[src/rtl/conf_mul_pkg.sv]
// Shared constants and helpers for the configurable integer multiplier family.
// Widths up to MAX_W are supported; callers slice the helpers to their data path.
package conf_mul_pkg;

   localparam int MAX_W = 64;

   localparam logic MODE_ACC = 1'b0;
   localparam logic MODE_APX = 1'b1;

   localparam logic [MAX_W-1:0] SAT_ONES = '1;

   // Keeps the top op_w bits of a dp_w-bit operand and clears the rest.
   function automatic logic [MAX_W-1:0] apx_mask(input int dp_w, input int op_w);
      logic [MAX_W-1:0] m;
      m = '0;
      for (int i = 0; i < MAX_W; i++) begin
         m[i] = (i < dp_w) && (i >= dp_w - op_w);
      end
      return m;
   endfunction

endpackage

[src/rtl/conf_int_mul_pipe_stage.sv]
// One pipeline slot: a valid bit plus its payload, loaded on enable.
// The payload only changes when a real beat arrives, so outputs hold while the pipe drains.
module conf_int_mul_pipe_stage import conf_mul_pkg::*; #(
   parameter int PAYLOAD_W = 18
) (
   input  logic                 clk,
   input  logic                 rst_n,
   input  logic                 load,
   input  logic                 vld_in,
   input  logic [PAYLOAD_W-1:0] payload_in,
   output logic                 vld,
   output logic [PAYLOAD_W-1:0] payload
);

   always_ff @(posedge clk or negedge rst_n) begin
      if (!rst_n) begin
         vld     <= 1'b0;
         payload <= '0;
      end else if (load) begin
         vld <= vld_in;
         if (vld_in) begin
            payload <= payload_in;
         end
      end
   end

endmodule

[src/rtl/conf_int_mul_pipe.sv]
// Pipelined accurate/approximate unsigned multiplier with valid/ready on both sides.
// Each result carries its own mode tag and overflow flag through the stage chain.
module conf_int_mul_pipe import conf_mul_pkg::*; #(
   parameter int OP_BITWIDTH        = 16,
   parameter int DATA_PATH_BITWIDTH = 16,
   parameter int PIPE_STAGES        = 3,
   parameter int SAT                = 1
) (
   input  logic                          clk,
   input  logic                          rst_n,
   input  logic                          racc,
   input  logic                          rapx,
   input  logic                          in_valid,
   output logic                          in_ready,
   input  logic [DATA_PATH_BITWIDTH-1:0] a,
   input  logic [DATA_PATH_BITWIDTH-1:0] b,
   output logic                          out_valid,
   input  logic                          out_ready,
   output logic [DATA_PATH_BITWIDTH-1:0] d,
   output logic                          d_apx,
   output logic                          ovf,
   output logic                          apx_mode
);

   localparam int W    = DATA_PATH_BITWIDTH;
   localparam int PW   = W + 2;
   localparam int LAST = PIPE_STAGES - 1;

   localparam logic [MAX_W-1:0] MASK_FULL = apx_mask(W, OP_BITWIDTH);
   localparam logic [W-1:0]     OP_MASK   = MASK_FULL[W-1:0];
   localparam logic [W-1:0]     SAT_VAL   = SAT_ONES[W-1:0];

   function automatic logic [W-1:0] sat_wrap(input logic [2*W-1:0] p, input logic o);
      if ((SAT != 0) && o) begin
         return SAT_VAL;
      end
      return p[W-1:0];
   endfunction

   // racc has priority; the new mode only affects beats accepted after this edge.
   always_ff @(posedge clk or negedge rst_n) begin
      if (!rst_n) begin
         apx_mode <= MODE_ACC;
      end else if (racc) begin
         apx_mode <= MODE_ACC;
      end else if (rapx) begin
         apx_mode <= MODE_APX;
      end
   end

   // Stage p0: masking, full-width product, overflow and saturation ahead of the first register
   logic [W-1:0]   a_p0, b_p0, d_p0;
   logic [2*W-1:0] prod_p0;
   logic           ovf_p0;
   logic [PW-1:0]  pl_p0;

   always_comb begin
      a_p0    = (apx_mode == MODE_APX) ? (a & OP_MASK) : a;
      b_p0    = (apx_mode == MODE_APX) ? (b & OP_MASK) : b;
      prod_p0 = {{W{1'b0}}, a_p0} * {{W{1'b0}}, b_p0};
      ovf_p0  = |prod_p0[2*W-1:W];
      d_p0    = sat_wrap(prod_p0, ovf_p0);
      pl_p0   = {apx_mode, ovf_p0, d_p0};
   end

   // Stages p1..pN: registered slots with a ready chain running back from the output
   logic [PIPE_STAGES-1:0] stg_vld;
   logic [PIPE_STAGES-1:0] stg_ld;
   logic [PW-1:0]          stg_pl [PIPE_STAGES];

   always_comb begin
      stg_ld       = '0;
      stg_ld[LAST] = !stg_vld[LAST] || out_ready;
      for (int k = PIPE_STAGES - 2; k >= 0; k--) begin
         stg_ld[k] = !stg_vld[k] || stg_ld[k+1];
      end
   end

   for (genvar k = 0; k < PIPE_STAGES; k++) begin : g_stage
      logic          vin;
      logic [PW-1:0] pin;
      if (k == 0) begin : g_first
         assign vin = in_valid;
         assign pin = pl_p0;
      end else begin : g_rest
         assign vin = stg_vld[k-1];
         assign pin = stg_pl[k-1];
      end
      conf_int_mul_pipe_stage #(.PAYLOAD_W(PW)) u_stage (
         .clk        (clk),
         .rst_n      (rst_n),
         .load       (stg_ld[k]),
         .vld_in     (vin),
         .payload_in (pin),
         .vld        (stg_vld[k]),
         .payload    (stg_pl[k])
      );
   end

   assign in_ready            = stg_ld[0];
   assign out_valid           = stg_vld[LAST];
   assign {d_apx, ovf, d}     = stg_pl[LAST];

endmodule

[config.mk]
export PLATFORM = asap7
export DESIGN_NAME = conf_int_mul_pipe
export DESIGN_NICKNAME = d
export VERILOG_FILES = /design/src/rtl/conf_mul_pkg.sv /design/src/rtl/conf_int_mul_pipe_stage.sv /design/src/rtl/conf_int_mul_pipe.sv
export SDC_FILE = /design/constraint.sdc
export NUM_CORES = 1
export LEC_CHECK = 0
export BUFFER_PORTS_ARGS = -buffer_cell BUFx2_ASAP7_75t_R
export CORE_AREA = 1 1 17.9 18.1
export CORNER = TC
export CTS_CLUSTER_DIAMETER = 25
export DETAILED_ROUTE_END_ITERATION = 10
export DIE_AREA = 0 0 18.9 19.1
export PLACE_DENSITY = 0.77
export SLEW_MARGIN = 20
export SYNTH_ARGS = -nofsm -noshare
export SYNTH_HDL_FRONTEND = slang
export SYNTH_HIERARCHICAL = 1
export SYNTH_MINIMUM_KEEP_SIZE = 0
export SYNTH_SLANG_ARGS = --single-unit
[constraint.sdc]
# times in ps, capacitances in fF
create_clock -name clk -period 3020 [get_ports clk]
set_input_delay 604 -clock clk [delete_from_list [all_inputs] [get_ports clk]]
set_output_delay 604 -clock clk [all_outputs]
set_load 0.5 [all_outputs]
==> flow_summary.json, run 1 <==
{
  "die_h_microns": 19.1,
  "post_cts_resized": 0,
  "cp_data_arrival_time_ps": 1566,
  "cts_made_buffers": 9,
  "tightest_slew_ps": 238,
  "cp_common_cell": "FAx1",
  "grt_pass1_wl_microns": 5050,
  "fp.dieW_microns": 18.9,
  "rsz0062_at_grt": "false",
  "cp_slowest_cell": "FAx1",
  "p_clk_share_pct": 3.3,
  "ios": 59,
  "drv_cap": 0,
  "synthSimpleGateAreaFrac_pct": 23.9,
  "cts-root-buf": "BUFx4",
  "h-tree-depth": 3,
  "gp_congestion": 0.572,
  "dp_hpwl_microns": 2400,
  "die_area_sq_um": 361,
  "viasPerCell": 6.66,
  "syn_inst": 1465,
  "area_delta_synth_final_pct": 3.40,
  "cts_tree": "done",
  "critical_path_buf_inv_count": 5,
  "finalHoldViolations": 0,
  "worst_setup_path_end_kind": "register",
  "start_util_pct": 58.7,
  "clock_path_buffers": 2,
  "drive_above_1_share_pct": 36.1,
  "synth_compound_area_share_pct": 12.8,
  "dr.first_iter.drc_count": 200,
  "fin_ws_ps": 1507,
  "fin_util_pct": 60.7,
  "syn_area_sq_um": 168,
  "dp_slack_ps": 1453,
  "post-synth-top-area-cell": "FAx1",
  "ys_async_sr_fraction_pct": 100,
  "yosysTopAreaCellShare_pct": 22.8,
  "cts.sinks": 58,
  "period_share_pct": 50.1,
  "p_sw_uw": 272,
  "postCtsSetupBuffers": 0,
  "critical_path.max_fanout": 22,
  "setup_violations": 0,
  "grt_start_max_net_pins": 59,
  "status": "complete, no violations",
  "crit_chain": "BUFx2 > AND2x2 > FAx1 > INVx1 > FAx1 > OR3x1 > INVx1 > FAx1 > XOR2x2 > FAx1 > FAx1 > INVx1 > FAx1 > INVx1 > MAJx2 > OA211x2 > OA21x2 > OA21x2 > OR4x1 > AND3x1 > OR4x1 > OR4x2 > OR3x1 > AO21x2",
  "period_needed_ps": 1513,
  "synth_cell_type_count": 46,
  "p_sw_share_pct": 47.6,
  "io_buffers": 58,
  "seqPwrFrac_pct": 5.5,
  "synth_ff_type": "DFFASRHQNx1",
  "synth_area_leaders": "FAx1 (23%), DFFASRHQNx1 (13%), AND2x2 (12%), INVx1 (9.2%), XNOR2x2 (7.2%)",
  "relSlewSlack_pct": 25.6,
  "core_sq_um": 287,
  "final_antenna_net_count": 0,
  "cts_hold_buf": 0,
  "synth_seq_cells": 58,
  "clock_latency_ps": 60,
  "num_vias": 11000,
  "antenna_cells": 0,
  "clkTransAtPathRegs_ps": 20,
  "fin_tns_setup_ps": 0,
  "fin_skew_ps": 3.57,
  "startpoint_type": "input port",
  "ir_drop_mv": 2.05,
  "powerDensity_nw_per_um2": 3290,
  "p_int_uw": 300,
  "critPathRequiredTime_ps": 3073,
  "drt-total-wl_microns": 2890,
  "slowest_delay_ps": 86,
  "crit_family": "adder cells",
  "num_rows": 63,
  "wl_per_cell_microns": 1.75,
  "synth_comb_area_leader": "adder cells",
  "avgSynthCellArea_sq_um": 0.115,
  "grt_pass1_vias": 10800,
  "dr.pass1.iters": 4,
  "path_class": "in2reg",
  "nets": 1746,
  "synth_xor_area_share_pct": 11.9,
  "yosysWarnings": 35,
  "hold_path.class": "reg2reg",
  "synthAdderAreaFrac_pct": 24.8,
  "slew_violations": 0,
  "power.leakage_nw": 116,
  "yosysSeqAreaShare_pct": 13.1,
  "remaining_drc_errors": 0,
  "clock.fmax_mhz": 661,
  "combPwrFrac_pct": 91.2,
  "overflow": 0,
  "grt.total_usage_pct": 10.4
}
[worst reg2reg max path, delay by kind of cell, from the launching register on]
family	cells	stage delay, ps
AO/OA/AOI/OAI	1	33
buffers and inverters	2	185
flip-flops	1	56
AND/OR/NAND/NOR	2	132
[cell type report]
type / count / area [sq um]
multi-input combinational: 978 / 123
fill: 1510 / 113
sequential: 58 / 22.0
inverter: 355 / 15.5
timing repair buffer: 60 / 4.81
tap: 126 / 3.67
tie: 58 / 2.54
clock buffer: 13 / 1.68
clock inverter: 3 / 0.219
[layer usage]
metal,vias up,wire length [microns],global-route usage [%],part of all wire [%]
M6,0,0,0,0
M7,-,0,0,0
M1,4011,-,-,-
M5,0,36,1.24,1.2
M3,701,1550,22.8,54
M2,6234,991,24.0,34
M4,43,310,2.12,11
[worst paths after layout]
path / from / to / slack (ps) / cells past startpoint
min reg2reg: g_stage[0].u_stage/payload[3] / g_stage[1].u_stage/payload[3] / 70 / 2
max in group asynchronous: rst_n / g_stage[0].u_stage/payload[10] / 2384 / 3
min: g_stage[0].u_stage/payload[3] / g_stage[1].u_stage/payload[3] / 70 / 2
max: b[4] / g_stage[0].u_stage/payload[10] / 1507 / 24
max reg2reg: g_stage[1].u_stage/vld / g_stage[0].u_stage/payload[6] / 2608 / 5
min in group asynchronous: rst_n / g_stage[2].u_stage/payload[15] / 543 / 1
[power by group through the flow]
stage          clock network [mW]  logic [mW]  registers (mW)
2_1_floorplan                   0       0.482          0.0316
5_1_grt                    0.0198       0.549          0.0318
3_3_place_gp                    0       0.517          0.0319
4_1_cts                    0.0190       0.523          0.0314
6_report                   0.0188       0.521          0.0314
3_5_place_dp                    0       0.522          0.0320
[cells in the mapped netlist, drive strengths merged (17+ instances only)]
library cell    n
AOI21          60
NAND2          72
DFFASRHQN      58
FA            188
MAJ            26
AO21           80
INV           355
OA21           18
OR3            34
AND3           17
XNOR2          80
AND2          235
OR2            23
NOR2           34
XOR2           44
BUF            70
[layout by cell type (no fill, tap or decap), types with 3 or more instances in the layout]
| cell | Yosys | routed |
|---|---|---|
| AND3x1 | 17 | 17 |
| AND2x4 | 4 | 4 |
| AOI21x1 | 60 | 60 |
| INVx3 | 0 | 3 |
| XNOR2x2 | 75 | 75 |
| BUFx4 | 0 | 9 |
| DFFASRHQNx1 | 58 | 58 |
| AO221x1 | 6 | 6 |
| NOR3x1 | 3 | 3 |
| OR2x2 | 23 | 23 |
| AND4x1 | 13 | 13 |
| FAx1 | 188 | 188 |
| OR3x1 | 32 | 32 |
| TIEHIx1 | 4 | 58 |
| OA211x2 | 9 | 9 |
| NAND2x1 | 70 | 70 |
| MAJx2 | 26 | 26 |
| INVx1 | 355 | 355 |
| AND2x2 | 231 | 231 |
| OR4x1 | 7 | 7 |
| BUFx2 | 52 | 58 |
| NOR2x1 | 34 | 34 |
| AO21x2 | 30 | 30 |
| XOR2x2 | 42 | 42 |
| OAI21x1 | 7 | 7 |
| XNOR2x1 | 5 | 5 |
| OA21x2 | 18 | 18 |
| OA22x2 | 5 | 5 |
| AO21x1 | 50 | 50 |
[stage by stage]
stage	power, mW	cells	hold WS [ps]	cell area [sq um]
6_report	0.572	1651	70.5	174
5_1_grt	0.601	1651	73.8	174
4_1_cts	0.573	1649	70.3	173
3_5_place_dp	0.554	1633	72.7	171
3_3_place_gp	0.549	1633	72.2	171
2_1_floorplan	0.513	1519	70.5	171
[kinds of logic after synthesis]
family / count (synthesis)
flip-flops: 58
adder cells (fa/ha/maj): 214
AND/OR/NAND/NOR: 444
XOR/XNOR: 124
AO/OA/AOI/OAI: 196
other: 4
buffers and inverters: 425
[sequential cells by signal (all words and copies together), names as in the netlist]
name and cells:
apx_mode 1, g_stage.u_stage/payload 54, g_stage.u_stage/vld 3
(Power assumes the default switching activity.)
==> run 2: changes to the inputs <==
--- a/config.mk
+++ b/config.mk
@@ -5,13 +5,14 @@
 export SDC_FILE = /design/constraint.sdc
 export NUM_CORES = 1
 export LEC_CHECK = 0
+export ABC_AREA = 1
 export BUFFER_PORTS_ARGS = -buffer_cell BUFx2_ASAP7_75t_R
-export CORE_AREA = 1 1 17.9 18.1
+export CORE_AREA = 1 1 18.8 19
 export CORNER = TC
 export CTS_CLUSTER_DIAMETER = 25
 export DETAILED_ROUTE_END_ITERATION = 10
-export DIE_AREA = 0 0 18.9 19.1
-export PLACE_DENSITY = 0.77
+export DIE_AREA = 0 0 19.8 20
+export PLACE_DENSITY = 0.78
 export SLEW_MARGIN = 20
 export SYNTH_ARGS = -nofsm -noshare
 export SYNTH_HDL_FRONTEND = slang
==> constraint.sdc (replaced) <==
# times in ps, capacitances in fF
create_clock -name clk -period 1245 [get_ports clk]
set_input_delay 249 -clock clk [delete_from_list [all_inputs] [get_ports clk]]
set_output_delay 249 -clock clk [all_outputs]
set_load 0.5 [all_outputs]
==> run 2 against run 1 <==
Core utilization fell by 2.2 points. Register-to-register slack lost 1800 ps. Global-route usage is 1.4 points lower. Critical path depth up 8. Highest routed layer unchanged.
==> flow_summary.json, run 2 <==
{
  "status": "complete, no violations",
  "cts.sinks": 58,
  "io_buffers": 58,
  "period_needed_ps": 1112,
  "post-synth-top-area-cell": "FAx1",
  "regArea_sq_um": 22.0,
  "wl_m4_microns": 264,
  "path_class": "in2reg",
  "area_delta_synth_final_pct": 2.75,
  "synth_seq_cells": 58,
  "synth_cell_type_count": 33,
  "drt-m2-wl_microns": 904,
  "cp_data_arrival_time_ps": 1152,
  "finalHoldViolations": 0,
  "overflow": 0,
  "startpoint_type": "input port",
  "nFillCells": 1674,
  "fin_tns_setup_ps": 0,
  "ios": 59,
  "critical_path_buf_inv_count": 6,
  "cts_hold_buf": 0,
  "die_area_sq_um": 396,
  "grt_pass1_wl_microns": 4870,
  "h-tree-depth": 3,
  "drive_above_1_share_pct": 28.1,
  "largest_register_ffs": 54,
  "fin_skew_ps": 3.31,
  "wl_per_cell_microns": 1.52,
  "tightest_slew_ps": 241,
  "setup_violations": 0,
  "dp_hpwl_microns": 2350,
  "viasPerCell": 6.12,
  "grt_start_max_net_pins": 59,
  "ys_async_sr_fraction_pct": 100,
  "crit_family": "adder cells",
  "slew_violations": 0,
  "antenna_cells": 0,
  "clock.fmax_mhz": 899,
  "post_cts_resized": 0,
  "yosysTopAreaCellShare_pct": 21.3,
  "relSlewSlack_pct": 24.7,
  "avgSynthCellArea_sq_um": 0.113,
  "multiInputGateArea_sq_um": 130,
  "route.m3.wl_microns": 1480,
  "start_util_pct": 56.9,
  "cp_slowest_cell": "FAx1",
  "synth_area_leaders": "FAx1 (21%), DFFASRHQNx1 (12%), AND2x2 (12%), INVx1 (11%), XOR2x2 (8.2%)",
  "dr.pass1.iters": 4,
  "drv_cap": 0,
  "num_vias": 10900,
  "clkTransAtPathRegs_ps": 19,
  "gp_congestion": 0.566,
  "yosysSeqAreaShare_pct": 12.2,
  "num_rows": 66,
  "yosys-top-cells-count": "INVx1 (440), AND2x2 (237), FAx1 (188)",
  "top_register": "g_stage.u_stage/payload",
  "syn_inst": 1587,
  "period_share_pct": 89.3,
  "worst_setup_path_end_kind": "register",
  "top_regs": "g_stage.u_stage/payload (54), g_stage.u_stage/vld (3), apx_mode (1)",
  "cts_made_buffers": 9,
  "nets": 1876,
  "postCtsSetupBuffers": 0,
  "critical_path.max_fanout": 17,
  "yosysMostFrequentCell": "INVx1",
  "slowest_delay_ps": 65,
  "fp.dieW_microns": 19.8,
  "cts_tree": "done",
  "final_antenna_net_count": 0,
  "clock_latency_ps": 60,
  "critPathRequiredTime_ps": 1285,
  "synth_ff_type": "DFFASRHQNx1",
  "syn_area_sq_um": 180,
  "grt_pass1_vias": 11100,
  "grt.total_usage_pct": 8.94,
  "layout_commonest_cell": "INVx1",
  "drt-total-wl_microns": 2710,
  "rsz0062_at_grt": "false",
  "cts-root-buf": "BUFx4",
  "die_h_microns": 20,
  "layout_common_cells": "INVx1 (438), AND2x2 (237), FAx1 (188), NAND2x1 (140), XOR2x2 (92)",
  "clock_path_buffers": 2,
  "yosysWarnings": 35,
  "cp_common_cell": "FAx1",
  "remaining_drc_errors": 0,
  "dr.first_iter.drc_count": 244,
  "hold_path.class": "reg2reg",
  "core_sq_um": 317
}
==> run 2: routing by layer <==
layer  global-route usage [%]  part of all wire, %  vias to the layer above
M3                       19.6                   55                      529
M2                       20.4                   33                     6142
M1                          -                    -                     4217
M7                          0                    0                        -
M6                          0                    0                        0
M5                       1.84                  2.2                        0
M4                       1.42                  9.7                       51
==> run 2: cell type report <==
cell class                      instances  share of cell area [%]
Clock buffer                           16                    1.08
Sequential cell                        58                    11.9
Tie cell                               58                    1.37
Multi-Input combinational cell       1013                    70.1
Tap cell                              132                    2.08
Inverter                              440                    10.4
Timing Repair Buffer                   70                    3.09
==> run 2: worst reg2reg max path, stage delays in order, from the launching register on <==
cell and delay [ps]:
DFFASRHQNx1 66, INVx1 18, INVx1 13, OR2x2 103, OR3x1 68, BUFx3 63
AOI21x1 40, INVx1 20, NAND2x2 12
==> run 2: worst paths after layout <==
kind | to | start | slack, ps | depth (start not counted)
max | g_stage[0].u_stage/payload[1] | a[4] | 133 | 32
min in group asynchronous | g_stage[2].u_stage/payload[13] | rst_n | 200 | 1
max reg2reg | g_stage[0].u_stage/payload[14] | g_stage[2].u_stage/vld | 824 | 8
min reg2reg | g_stage[2].u_stage/vld | g_stage[2].u_stage/vld | 58 | 1
max in group asynchronous | g_stage[0].u_stage/payload[13] | rst_n | 963 | 2
min | g_stage[2].u_stage/vld | g_stage[2].u_stage/vld | 58 | 1
==> run 2: stage by stage <==
| step | utilization [%] | worst slack (ps) | cell area (sq um) | hold slack [ps] | instances |
|---|---|---|---|---|---|
| final | 58.5 | 133 | 185 | 57.9 | 1787 |
| after global routing | 58.5 | 86.9 | 185 | 58.8 | 1787 |
| after CTS | 58.3 | 132 | 185 | 57.6 | 1785 |
| after detailed placement | 57.7 | 61.8 | 183 | 58.1 | 1769 |
| after global placement | 57.7 | 75.1 | 183 | 56.7 | 1769 |
| after floorplan | - | 110 | 182 | 54.8 | 1641 |
==> run 2: kinds of logic (layout without fill, tap and decap cells) <==
logic type	Yosys count	count (layout)	share of synthesized area, %
xor gates and xnor gates	111	111	9.89
adders and majority gates	190	190	21.5
and+or+nand+nor	557	557	31.2
buffers and inverters	512	526	15.7
other	4	58	0.0971
AOI/OAI and AO/OA	155	155	9.50
DFF	58	58	12.2
Power of run 2 is left out: the tool's default activity adds up to more than one toggle a clock period on the data nets, which glitch-free logic cannot reach.
==> run 3: changes to the inputs <==
--- a/config.mk
+++ b/config.mk
@@ -7,11 +7,11 @@
 export LEC_CHECK = 0
 export ABC_AREA = 1
 export BUFFER_PORTS_ARGS = -buffer_cell BUFx2_ASAP7_75t_R
-export CORE_AREA = 1 1 18.8 19
+export CORE_AREA = 1.2 1.2 19 19.2
 export CORNER = TC
 export CTS_CLUSTER_DIAMETER = 25
 export DETAILED_ROUTE_END_ITERATION = 10
-export DIE_AREA = 0 0 19.8 20
+export DIE_AREA = 0 0 20.2 20.4
 export PLACE_DENSITY = 0.78
 export SLEW_MARGIN = 20
 export SYNTH_ARGS = -nofsm -noshare
==> run 3 against run 2 <==
Largest cell class unchanged. Non-clock buffer count is 4 lower. Core utilization is 0.067 points higher. Highest routed layer unchanged. Global-route usage is 0.34 points lower. Register-to-register slack worse by 3 ps. Die area is 4.1% higher.
==> flow_summary.json, run 3 (synthesis results as in run 2) <==
{
  "relSlewSlack_pct": 24.1,
  "clock.fmax_mhz": 878,
  "remaining_drc_errors": 0,
  "slowest_delay_ps": 76,
  "route.m3.wl_microns": 1590,
  "period_needed_ps": 1138,
  "drt-m2-wl_microns": 891,
  "dr.pass1.iters": 4,
  "num_vias": 10900,
  "cts-root-buf": "BUFx4",
  "die_h_microns": 20.4,
  "tightest_slew_ps": 243,
  "critical_path.max_fanout": 17,
  "die_area_sq_um": 412,
  "cp_slowest_cell": "XOR2x2",
  "clkTransAtPathRegs_ps": 20,
  "clock_path_buffers": 2,
  "fp.dieW_microns": 20.2,
  "worst_setup_path_end_kind": "register",
  "grt.total_usage_pct": 8.60,
  "slew_violations": 0,
  "cp_common_cell": "INVx1",
  "drt-total-wl_microns": 2760,
  "grt_start_max_net_pins": 59,
  "cp_data_arrival_time_ps": 1179,
  "cts.sinks": 58,
  "drv_cap": 0,
  "dp_hpwl_microns": 2360,
  "cts_hold_buf": 0,
  "ios": 59,
  "period_share_pct": 91.4,
  "fin_skew_ps": 3.26,
  "top_register": "g_stage.u_stage/payload",
  "fin_tns_setup_ps": 0,
  "cts_made_buffers": 9,
  "clock_latency_ps": 61,
  "top_regs": "g_stage.u_stage/payload (54), g_stage.u_stage/vld (3), apx_mode (1)",
  "postCtsSetupBuffers": 0,
  "gp_congestion": 0.601,
  "path_class": "in2reg",
  "grt_pass1_wl_microns": 4800,
  "m4_usage_pct": 1.08,
  "core_sq_um": 316,
  "io_buffers": 58,
  "top_usage_layer": "M3",
  "overflow": 0,
  "wl_m4_microns": 210,
  "drive_above_1_share_pct": 27.9,
  "hold_path.class": "reg2reg",
  "finalHoldViolations": 0,
  "post_cts_resized": 0,
  "startpoint_type": "input port",
  "layout_common_cells": "INVx1 (438), AND2x2 (237), FAx1 (188), NAND2x1 (140), XOR2x2 (92)",
  "h-tree-depth": 3,
  "grtUsagem2_pct": 18.1,
  "fin_util_pct": 58.5,
  "wl_per_cell_microns": 1.55,
  "dr.first_iter.drc_count": 259,
  "nets": 1872,
  "start_util_pct": 57.1,
  "area_delta_synth_final_pct": 2.56,
  "grtUsagem3_pct": 20.3,
  "grt_pass1_vias": 10900,
  "rsz0062_at_grt": "false",
  "antenna_cells": 0,
  "largest_register_ffs": 54,
  "viasPerCell": 6.10,
  "critPathRequiredTime_ps": 1286,
  "layout_commonest_cell": "INVx1",
  "num_rows": 66,
  "setup_violations": 0,
  "cts_tree": "done",
  "status": "complete, no violations",
  "final_antenna_net_count": 0
}
==> run 3: final cells by class <==
class                   count  area, sq um
clock buffers              14         1.91
clock inverters             2        0.146
fillers                  1643          131
inverters                 440         19.3
multi-input cells        1013          130
flip-flops and latches     58         22.0
well taps                 132         3.85
tie cells                  58         2.54
repair buffers             66         5.31
==> run 3: worst paths after layout <==
check | slack, ps | from | cells past startpoint | endpoint
max reg2reg | 821 | g_stage[2].u_stage/vld | 8 | g_stage[0].u_stage/payload[14]
max | 107 | a[9] | 29 | g_stage[0].u_stage/payload[3]
min | 59 | g_stage[2].u_stage/vld | 1 | g_stage[2].u_stage/vld
min in group asynchronous | 196 | rst_n | 1 | g_stage[2].u_stage/payload[9]
max in group asynchronous | 944 | rst_n | 3 | g_stage[2].u_stage/payload[17]
min reg2reg | 59 | g_stage[2].u_stage/vld | 1 | g_stage[2].u_stage/vld
==> run 3: routing by layer <==
metal | vias to the layer above | part of all wire, %
M7 | - | 0
M6 | 0 | 0
M5 | 0 | 2.6
M4 | 64 | 7.6
M3 | 484 | 57
M2 | 6117 | 32
M1 | 4209 | -
==> run 3: worst max-delay path, delay by kind of cell <==
kind	cells	cell delay, ps
AND/OR/NAND/NOR	7	191
adder cells (fa/ha/maj)	6	299
XOR/XNOR	1	76
AO/OA/AOI/OAI	6	158
buffers and inverters	9	189
==> run 3: per-stage QoR <==
stage          area (sq um)  hold WS [ps]  setup WS [ps]  instances
2_1_floorplan           182          54.8            110       1641
3_3_place_gp            182          56.8           57.9       1765
3_5_place_dp            182          58.9           43.7       1765
4_1_cts                 184          58.4            113       1781
5_1_grt                 185          59.6           67.2       1783
6_report                185          58.6            107       1783
Power of run 3 is left out for the same reason.
